==> src/rtl/sequence_player.sv <==
// Simon sequence playback: fetches colours from a registered-read ROM and lights
// one of four LEDs per step with fixed on and dark times.
module sequence_player #(
    parameter int DEPTH      = 16,
    parameter int ADDR_W     = 4,
    parameter int ON_CYCLES  = 25_000_000,
    parameter int OFF_CYCLES = 12_500_000
) (
    input  logic              clk,
    input  logic              rst,
    input  logic              start,
    input  logic [ADDR_W:0]   length,
    input  logic              abort,
    output logic [ADDR_W-1:0] rd_addr,
    input  logic [1:0]        rd_data,
    output logic [3:0]        led,
    output logic              busy,
    output logic              done
);

    localparam int MAX_CYC = (ON_CYCLES > OFF_CYCLES) ? ON_CYCLES : OFF_CYCLES;
    localparam int CNT_W   = $clog2(MAX_CYC + 1);

    typedef enum logic [2:0] {
        S_IDLE,
        S_FETCH,
        S_LATCH,
        S_ON,
        S_OFF,
        S_DONE
    } state_t;

    state_t            state, state_nx;
    logic [ADDR_W:0]   idx;
    logic [ADDR_W:0]   len;
    logic [ADDR_W:0]   len_clamped;
    logic [1:0]        colour;
    logic [CNT_W-1:0]  cnt;
    logic              on_end;
    logic              off_end;
    logic              last_step;
    logic              accept;

    assign accept      = (state == S_IDLE) && start && !abort;
    assign len_clamped = (length > (ADDR_W+1)'(DEPTH)) ? (ADDR_W+1)'(DEPTH) : length;
    assign on_end      = (cnt == CNT_W'(ON_CYCLES - 1));
    assign off_end     = (cnt == CNT_W'(OFF_CYCLES - 1));
    assign last_step   = ((idx + (ADDR_W+1)'(1)) == len);

    // NOTE: sequential state uses non-blocking assignments so every register
    // samples pre-edge values regardless of statement order.
    always_ff @(posedge clk or posedge rst) begin
        if (rst) state <= S_IDLE;
        else     state <= state_nx;
    end

    // NOTE: every always_comb output gets a default first, otherwise a missed
    // branch infers a latch.
    always_comb begin
        state_nx = state;
        case (state)
            S_IDLE:  if (accept) state_nx = (length == '0) ? S_DONE : S_FETCH;
            S_FETCH: state_nx = S_LATCH;
            S_LATCH: state_nx = S_ON;
            S_ON:    if (on_end) state_nx = S_OFF;
            S_OFF:   if (off_end) state_nx = last_step ? S_DONE : S_FETCH;
            S_DONE:  state_nx = S_IDLE;
            default: state_nx = S_IDLE;
        endcase
        if (abort) state_nx = S_IDLE;
    end

    // rd_addr only moves on entry to FETCH (or back to 0 on abort), so the
    // ROM sees a stable address through FETCH and LATCH.
    always_ff @(posedge clk or posedge rst) begin
        if (rst) begin
            idx     <= '0;
            len     <= '0;
            colour  <= '0;
            cnt     <= '0;
            rd_addr <= '0;
        end else if (abort) begin
            if (state != S_IDLE) rd_addr <= '0;
        end else begin
            case (state)
                S_IDLE: begin
                    if (start && length != '0) begin
                        len     <= len_clamped;
                        idx     <= '0;
                        rd_addr <= '0;
                    end
                end
                S_LATCH: begin
                    colour <= rd_data;
                    cnt    <= '0;
                end
                S_ON: begin
                    cnt <= on_end ? '0 : cnt + CNT_W'(1);
                end
                S_OFF: begin
                    if (off_end) begin
                        cnt <= '0;
                        if (!last_step) begin
                            idx     <= idx + (ADDR_W+1)'(1);
                            rd_addr <= ADDR_W'(idx + (ADDR_W+1)'(1));
                        end
                    end else begin
                        cnt <= cnt + CNT_W'(1);
                    end
                end
                default: ;
            endcase
        end
    end

    always_comb begin
        led  = 4'b0000;
        busy = (state != S_IDLE);
        done = (state == S_DONE);
        if (state == S_ON) led = 4'b0001 << colour;
    end

endmodule

==> config.mk <==
export PLATFORM = ihp-sg13g2
export DESIGN_NAME = sequence_player
export DESIGN_NICKNAME = d
export VERILOG_FILES = /design/src/rtl/sequence_player.sv
export SDC_FILE = /design/constraint.sdc
export NUM_CORES = 1
export LEC_CHECK = 0
export ABC_AREA = 1
export BUFFER_PORTS_ARGS = -buffer_cell sg13g2_buf_2
export CAP_MARGIN = 20
export CORE_ASPECT_RATIO = 1.1
export CORE_MARGIN = 18
export CORE_UTILIZATION = 45
export CTS_CLUSTER_DIAMETER = 40
export CTS_CLUSTER_SIZE = 7
export DETAILED_ROUTE_END_ITERATION = 8
export PLACE_DENSITY = 0.62
export SKIP_LAST_GASP = 1
export SLEW_MARGIN = 20
export SYNTH_ARGS = -nofsm -noshare
export SYNTH_HDL_FRONTEND = slang
export SYNTH_SLANG_ARGS = --single-unit
==> constraint.sdc <==
create_clock -name clk -period 1.7 [get_ports clk]
set_input_delay 0 -clock clk [delete_from_list [all_inputs] [get_ports clk]]
set_output_delay 0 -clock clk [all_outputs]
set_load 0.05 [all_outputs]
* Word level (Yosys, flattened, before mapping) *
Index checks and enable logic that the tools add are counted.

operators by class
  $add $sub $neg = 2
  magnitude comparators = 1
  equal/unequal tests = 17
  shift-type cells = 1
  multiplexer cells = 22
  bitwise operators = 1
  reduce and logical (&&, ||, !) cells = 17

operator list
  operator                                                count
  one-hot mux 25 bit (3 select lines)                     1
  two-way mux 25 bit                                      2
  adder 25 x 1 -> 25 bit (second input constant)          1
  equality test 25 x 24 -> 1 bit (second input constant)  1
  equality test 25 bit (second input constant)            1
  two-way mux 4 bit                                       6
  two-way mux 5 bit                                       4
  two-way mux 3 bit                                       6
  one-hot mux 3 bit (5 select lines)                      1
  != test 3 bit (second input constant)                   4
  one-hot mux 5 bit (2 select lines)                      1
  AND reduction 5 bit                                     2
  nonzero test 3 bit                                      3
  one-hot mux 4 bit (2 select lines)                      1
  equality test 3 x 2 -> 1 bit (second input constant)    2
  equality test 3 bit (second input constant)             2
  AND reduction 3 bit                                     2
  adder 5 x 1 -> 5 bit (second input constant)            1
  equality test 5 bit                                     1
  > comparator 5 bit (second input constant)              1
  zero test 5 bit                                         1
  nonzero test 5 bit                                      1
  != test 2 x 1 -> 1 bit (second input constant)          2
  != test 2 bit (second input constant)                   2
  9 further kinds                                         12

storage, ports and cells
  bits in registers = 44
  bits of input ports = 11
  output and inout port bits = 10

* Longest topological paths before layout *
Gate-level depths: netlist of run 1.

  word-level depth = 6
  gate-level depth with buffers = 14
  mapped depth without buffers = 13

* Worst setup path after synthesis of run 1 *
No wires, ideal clock.

  path type = flip-flop to flip-flop
  from = register state[1]
  to = register cnt[23]
  library setup time = 0.118 ns
  data arrival time = 1.271 ns
  path slack = 0.311 ns
  stages on the path, launching flop included = 14
  path buffers = 1
  period minus slack after synthesis = 1.389 ns
  path through = dfrbpq_1 > nand3_1 > buf_4 > nand2_2 > nand2_2 > nand2_2 > nand3_1 > nor3_2 > nand2_2 > nor2_2 > inv_2 > nor2_2 > nor2_1 > nor2_2

on the way
  longest elaborated chain between the ends = 3

RTL lines
  element                                                              line  RTL
  start: declaration                                                   33    state_t state, state_nx;
  start signal: assignment                                             54    else state <= state_nx;
  equality test 3 x 2 -> 1 bit or equality test 3 bit (tied branches)  85    case (state)
  nonzero test 3 bit (no line)                                         --
  AND reduction 2 bit (no line)                                        --
  end signal: assignment                                               98    cnt <= on_end ? '0 : cnt + CNT_W'(1);
  end signal: assignment                                               108   cnt <= cnt + CNT_W'(1);
  end: declaration                                                     38    logic [CNT_W-1:0] cnt;

Several ways; a longest one is shown, not always the timed one.
A chain may end at the register's enable or synchronous reset.

* Final worst setup path of run 1 *
  from = register cnt[18]
  to = register idx[4]

on the way
  longest elaborated chain between the ends = 3

RTL lines
  element                         line  RTL
  equality test 25 x 24 -> 1 bit  47    assign off_end = (cnt == CNT_W'(OFF_CYCLES - 1));
  != test 2 bit (no line)         --
  AND reduction 5 bit (no line)   --
  end signal: assignment          104   idx <= idx + (ADDR_W+1)'(1);
  end: declaration                34    logic [ADDR_W:0] idx;

Every way passes these cells.

==> results.md, run 1 <==
• **count of max-cap constraint violations** 0
• **pre-CTS setup slack** 0.172 ns
• **cells along the critical path** nand2_1 > nor3_1 > inv_1 > nor2_1 > nand3_1 > a21oi_1 > nand2_2 > buf_1 > o21ai_1
• **overall routed net length** 6950 um
• **Final Critical Period** 1.51 ns
• **maximum number of pins on one net before global-route repair** 9
• **CTS Root Buffer Type** sg13g2_buf_4
• **Inserted Clock Buffers** 9
• **iteration count of the initial detailed-routing pass** 4
• **number of storage elements in the synthesis netlist** 44
• **Slew Viols, Final** 0
• **H-tree levels** 3
• **share of the clock period used by the worst path after layout** 88.6%
• **number of buffers added on ports** 20
• **final hold vios** 0
• **number of warning messages in the yosys log** 1
• **synthesized area** 4250 um^2
• **arrival time at the worst endpoint** 1.61 ns
• **synth-to-layout area growth** 12.9%
• **wire length of the first global-routing pass** 11,700 um
• **crit path max-delay cell type** sg13g2_a21oi_1
• **WP buf/inv** 2
• **setup TNS** 0 ns
• **detailed-route wire length per cell** 20.0 um
• **number of global-route vias before repair** 2,077
• **Final Worst Setup Slack** 0.194 ns
• **routed via count divided by cell count** 5.71
• **TritonCTS clock tree** done
• **I/O pin total** 21
• **core footprint** 9060 um^2
• **initial detailed-routing violation count** 78
• **total number of cells along the worst setup path** 9
• **dpl hpwl** 5460 um
• **source-to-sink clock delay at the later pin of the worst-skew pair** 0.23 ns
• **number of cells on the worst hold path** 4
• **path category of the worst min-delay check** in -> reg
• **ratio of cells with drive above 1 in the final layout** 14.4%
• **most area-hungry cell type in the Yosys netlist** sg13g2_dfrbpq_1
• **cell leakage power** 284 nW
• **post-synthesis net count** 307
• **setup repair after global routing missed its margin** no
• **antenna fix cells** 0
• **Net count, final** 357
• **Horiz. Die Dim** 129 um
• **type of destination of the critical path** register
• **total setup violations reported at the end of the flow** 0
• **R2R cell count** 9
• **library cells used by synthesis** 25
• **worst slew margin relative to its limit** 90.5%
• **Critical Path Start Type** register
• **number of vias in the routed layout** 1,987
• **fmax** 664 MHz
• **mean cell area of the mapped netlist** 14.4 um^2
• **most frequently used flop master after synthesis** sg13g2_dfrbpq_1
• **aggregate global-route resource usage** 5.87%
• **Cell Pwr Density** 559 nW/um^2
• **post-layout utilization of the core** 53.0%
• **dominant cells by area after synthesis** sg13g2_dfrbpq_1, sg13g2_nand2_1, sg13g2_inv_1
• **Worst path max stage delay** 0.22 ns
• **proportion of synthesized chip area in sequential cells** 50.7%
• **cell family with most CP delay** simple AND/OR/NAND/NOR gates
• **number of sinks driven by the clock tree** 44
• **gp weighted congestion** 0.449
• **data required time at the worst endpoint** 1.81 ns
• **final clock skew** 0.00414 ns
• **cell count after synthesis** 296
• **type of the worst setup path** reg -> reg
• **area share of the leading cell type in the synthesized netlist** 50.7%
• **number of remaining DRC errors** 0
• **setup repair bufs after CTS** 0
• **worst vdd rail ir drop** 8.15 mV
• **number of antenna violations at the first check in global routing** 0
• **remaining antenna violation count** 0
• **Longest Clk Path Bufs** 2
• **total power** 2.68 mW
• **count of standard-cell rows** 26
• **max-fanout violation count** 0
• **y dimension of the die** 138 um
• **DIE AREA** 17,700 um^2
• **Initial Util** 46.9%
• **Least-Margin Pin Slew** 0.239 ns
• **Max Fanout on Critical Path** 6
• **CTS clock-pin slew for the worst setup and hold paths** 0.05 ns
• **total gr overflow** 0
• **run status** finished, final reports clean
• **# Taps** 0
## power breakdown
| part | total [mW] | internal [mW] | switching (mW) |
|---|---|---|---|
| registers | 1.72 | 1.63 | 0.0869 |
| clock network | 0.428 | 0.201 | 0.227 |
| logic | 0.537 | 0.181 | 0.357 |
| total | 2.68 | 2.01 | 0.670 |
## state kept, by name, summed over array words and instances, names as in the netlist
register and count:
len 5, idx 5, state 3, cnt 25, rd_addr 4, colour 2
## timing repair
| item | in CTS | in global routing |
|---|---|---|
| setup endpoints to repair | 0 | 2 |
| resized for setup | 0 | 1 |
| hold buffers | 7 | 0 |
| endpoints found under the hold margin | 7 | 0 |
## path summary, 6_finish.rpt
check | startpoint | slack [ns] | to
setup / recovery | cnt[18] | 0.19 | idx[4]
setup reg to reg | cnt[18] | 0.19 | idx[4]
hold / removal | abort | 0.05 | state[2]
min in group asynchronous | rst | 0.08 | cnt[5]
max in group asynchronous | rst | 1.11 | rd_addr[1]
hold reg to reg | rd_addr[1] | 0.29 | rd_addr[1]
## cells in the final DEF (no fill, tap or decap), drive strengths merged
| master | synthesis | final |
|---|---|---|
| nor2b | 7 | 7 |
| xnor2 | 5 | 5 |
| nand3 | 17 | 17 |
| a21oi | 16 | 16 |
| nor4 | 3 | 3 |
| nand3b | 1 | 1 |
| dlygate4sd3 | 0 | 7 |
| nand2b | 4 | 4 |
| nor3 | 24 | 24 |
| and3 | 1 | 1 |
| xor2 | 3 | 3 |
| nor2 | 37 | 37 |
| a22oi | 1 | 1 |
| nand4 | 10 | 10 |
| buf | 1 | 42 |
| inv | 47 | 51 |
| and2 | 3 | 3 |
| nand2 | 61 | 61 |
| o21ai | 11 | 11 |
| dfrbpq | 44 | 44 |
## worst min-delay path, stage by stage
cell	delay [ns]
sg13g2_buf_2	0.08
sg13g2_nor2_1	0.06
sg13g2_nand2_1	0.04
sg13g2_nand2_1	0.05
## logic make-up (layout without fill, tap and decap cells)
kind of cell | count (synthesis) | in the layout | synth area share [%]
simple gates | 168 | 168 | 34.0
buf+inv | 48 | 100 | 6.53
flops | 44 | 44 | 50.7
compound gates | 28 | 28 | 6.02
xor+xnor | 8 | 8 | 2.73
## per-layer routing
| metal | track usage [%] | vias up | wire length, um |
|---|---|---|---|
| Metal1 | - | 1092 | - |
| Metal2 | 15.0 | 874 | 3920 |
| Metal3 | 9.07 | 21 | 2960 |
| Metal5 | 0 | - | 0 |
| Metal4 | 0 | 0 | 66 |
## stage by stage
| stage | std cells | cell area, um^2 | hold slack (ns) |
|---|---|---|---|
| global placement | 328 | 4530 | 0.179 |
| global route | 348 | 4800 | 0.0476 |
| finish | 348 | 4800 | 0.0451 |
| detailed placement | 328 | 4530 | 0.185 |
| CTS | 348 | 4800 | 0.0324 |
| floorplan | 296 | 4250 | 0.110 |
## Yosys cell counts (2+ instances only)
| cell type | instances |
|---|---|
| sg13g2_nand4_1 | 10 |
| sg13g2_nand2_1 | 53 |
| sg13g2_inv_1 | 45 |
| sg13g2_nand3_1 | 17 |
| sg13g2_a21oi_1 | 16 |
| sg13g2_and2_1 | 3 |
| sg13g2_xnor2_1 | 5 |
| sg13g2_nor3_2 | 2 |
| sg13g2_nor3_1 | 22 |
| sg13g2_nor2b_1 | 6 |
| sg13g2_o21ai_1 | 11 |
| sg13g2_xor2_1 | 3 |
| sg13g2_nand2_2 | 8 |
| sg13g2_nor4_1 | 3 |
| sg13g2_nor2_2 | 6 |
| sg13g2_nor2_1 | 31 |
| sg13g2_dfrbpq_1 | 44 |
| sg13g2_nand2b_1 | 4 |
## layout make-up
cell class,count,area (um^2)
inverter,47,263
sequential,44,2160
clock inverter,4,21.8
clock buffer,9,131
timing repair buffer,40,406
fill,519,4260
multi-input combinational,204,1820
No activity file was read; power rests on OpenSTA's default activity.
==> run 2, diff against run 1 <==
ABC_AREA = 0   (was 1)
CORE_ASPECT_RATIO = 0.6   (was 1.1)
==> run 2 against run 1 <==
- register-to-register slack got worse by 0.08 ns
- count of clock-buffer cells in the layout unchanged
- clock power increased by 4%
- synthesized cell count decreased by 0.34%
- via count increased by 14%
- critical path depth decreased by 1
- clock skew increased by 0.00078 ns
- combinational power decreased by 15%
- sequential share of layout area decreased by 3.9 points
- hold slack got worse by 0.011 ns
- first-iteration DRC count increased by 28%
- maximum frequency decreased by 4.9%
- critical path type unchanged
- highest routed layer unchanged
==> results.md, run 2 <==
• **mean cell area of the mapped netlist** 15.9 um^2
• **count of max-cap constraint violations** 0
• **# Taps** 0
• **worst vdd rail ir drop** 8.41 mV
• **Final Critical Period** 1.58 ns
• **DIE AREA** 19,300 um^2
• **run status** finished, final reports clean
• **detailed-route wire length per cell** 25.1 um
• **CTS Root Buffer Type** sg13g2_buf_4
• **share of the clock period used by the worst path after layout** 93.2%
• **y dimension of the die** 115 um
• **list of most frequent post-synthesis cells** sg13g2_dfrbpq_1, sg13g2_nor2_1, sg13g2_o21ai_1, sg13g2_inv_1, sg13g2_nand2_1
• **number of storage elements in the synthesis netlist** 44
• **number of sinks driven by the clock tree** 44
• **total gr overflow** 0
• **setup TNS** 0 ns
• **Inserted Clock Buffers** 9
• **synth-to-layout area growth** 11.8%
• **worst slew margin relative to its limit** 85.3%
• **number of warning messages in the yosys log** 1
• **core footprint** 9940 um^2
• **max-fanout violation count** 0
• **gp weighted congestion** 0.524
• **most used routing layer in global routing** Metal2
• **Least-Margin Pin Slew** 0.368 ns
• **global-route Metal2 utilization** 13.4%
• **Horiz. Die Dim** 168 um
• **source-to-sink clock delay at the later pin of the worst-skew pair** 0.23 ns
• **routed via count divided by cell count** 6.36
• **arrival time at the worst endpoint** 1.70 ns
• **count of standard-cell rows** 20
• **H-tree levels** 3
• **Longest Clk Path Bufs** 2
• **data required time at the worst endpoint** 1.81 ns
• **type of destination of the critical path** register
• **number of global-route vias before repair** 2,404
• **number of antenna violations at the first check in global routing** 0
• **Metal4 Use GR** 0%
• **top-count cell post-synth** sg13g2_dfrbpq_1
• **type of the worst setup path** reg -> reg
• **Max Fanout on Critical Path** 8
• **most frequently used flop master after synthesis** sg13g2_dfrbpq_1
• **wire length of the first global-routing pass** 14,400 um
• **Initial Util** 47.3%
• **synthesized area** 4700 um^2
• **I/O pin total** 21
• **Final Worst Setup Slack** 0.116 ns
• **initial detailed-routing violation count** 100
• **maximum number of pins on one net before global-route repair** 9
• **number of buffers added on ports** 20
• **Biggest register** cnt
• **most area-hungry cell type in the Yosys netlist** sg13g2_dfrbpq_1
• **setup repair after global routing missed its margin** no
• **Slew Viols, Final** 0
• **Critical Path Start Type** register
• **dpl hpwl** 6910 um
• **number of remaining DRC errors** 0
• **WP buf/inv** 2
• **area share of the leading cell type in the synthesized netlist** 45.9%
• **cell leakage power** 314 nW
• **commonest cells after routing, fill and taps aside** sg13g2_dfrbpq_1, sg13g2_nor2_1, sg13g2_buf_1
• **number of vias in the routed layout** 2,257
• **CTS clock-pin slew for the worst setup and hold paths** 0.05 ns
• **biggest regs** cnt (25), idx (5), len (5)
• **post-synthesis net count** 306
• **path category of the worst min-delay check** in -> reg
• **fmax** 631 MHz
• **leading cell type in the layout, fill and taps excluded** sg13g2_dfrbpq_1
• **total setup violations reported at the end of the flow** 0
• **final hold vios** 0
• **Cell Pwr Density** 493 nW/um^2
• **number of filler instances in the final layout** 570
• **Metal3 global-route usage** 13.2%
• **remaining antenna violation count** 0
• **final clock skew** 0.00492 ns
• **Worst path max stage delay** 0.27 ns
• **overall routed net length** 8920 um
• **aggregate global-route resource usage** 6.66%
• **pre-CTS setup slack** 0.102 ns
• **library cell appearing most often on the critical path** sg13g2_nor2_1
• **proportion of synthesized chip area in sequential cells** 45.9%
• **max FFs per register** 25
• **cells along the critical path** and4_1 > buf_1 > nand2_1 > nor4_1 > nor2_1 > nor2_1 > buf_1 > nor2_1
• **cell count after synthesis** 295
• **ratio of cells with drive above 1 in the final layout** 9.86%
• **antenna fix cells** 0
• **iteration count of the initial detailed-routing pass** 4
• **TritonCTS clock tree** done
• **Net count, final** 364
• **dominant cells by area after synthesis** sg13g2_dfrbpq_1, sg13g2_nor2_1, sg13g2_xnor2_1
• **crit path max-delay cell type** sg13g2_nor4_1
• **cell family with most CP delay** simple AND/OR/NAND/NOR gates
• **library cells used by synthesis** 31
==> run 2: metrics by stage <==
| stage | cell area, um^2 | cells | hold WS (ns) | utilization (%) | power [mW] |
|---|---|---|---|---|---|
| final | 5250 | 355 | 0.0342 | 52.8 | 2.59 |
| after global routing | 5250 | 355 | 0.0243 | 52.8 | 2.71 |
| after CTS | 5250 | 355 | 0.0344 | 52.8 | 2.59 |
| after detailed placement | 4980 | 335 | 0.194 | 50.1 | 2.15 |
| after global placement | 4980 | 335 | 0.193 | 50.1 | 2.14 |
| after floorplan | 4700 | 295 | 0.111 | - | 2.04 |
==> run 2: repair_timing <==
item                                    in CTS  in global routing
hold buffers                                 7                  0
gates resized for setup                      0                  1
endpoints found under the hold margin        7                  0
endpoints found under the setup margin       0                  5
setup buffers                                0                  0
==> run 2: area by class of cell <==
| class | instances | area, um^2 | area share, % |
|---|---|---|---|
| Sequential cell | 44 | 2160 | 41.0 |
| Inverter | 19 | 103 | 1.97 |
| Multi-Input combinational cell | 222 | 2330 | 44.3 |
| Clock buffer | 9 | 131 | 2.49 |
| Timing Repair Buffer | 57 | 513 | 9.77 |
| Clock inverter | 4 | 21.8 | 0.414 |
==> run 2: tightest hold or removal path, cell delays in order <==
cell           delay (ns)
sg13g2_buf_2         0.07
sg13g2_nor3_1        0.10
sg13g2_nor4_1        0.06
==> run 2: worst paths after layout <==
| path | startpoint | endpoint | slack, ns | depth (start not counted) |
|---|---|---|---|---|
| max | cnt[1] | cnt[12] | 0.12 | 8 |
| min | start | state[2] | 0.03 | 3 |
| max reg2reg | cnt[1] | cnt[12] | 0.12 | 8 |
| min reg2reg | cnt[3] | cnt[3] | 0.32 | 2 |
| max in group asynchronous | rst | cnt[2] | 1.06 | 4 |
| min in group asynchronous | rst | cnt[23] | 0.11 | 2 |
==> run 2: kinds of logic after synthesis <==
kind of cell,share of synthesized area [%]
multiplexers,3.48
AO/OA/AOI/OAI,8.88
AND/OR/NAND/NOR,29.3
flip-flops,45.9
buffers and inverters,4.71
XOR/XNOR,7.72
==> run 2: where the power goes <==
part	switching, mW	total [mW]	internal (mW)
registers	0.0982	1.69	1.59
clock network	0.244	0.446	0.202
logic	0.274	0.454	0.179
==> run 2: per-layer routing <==
layer / part of all wire [%] / routed length [um] / vias to the layer above
Metal1: - / - / 1182
Metal2: 42 / 3720 / 1045
Metal3: 57 / 5070 / 30
Metal4: 1.5 / 131 / 0
Metal5: 0 / 0 / -
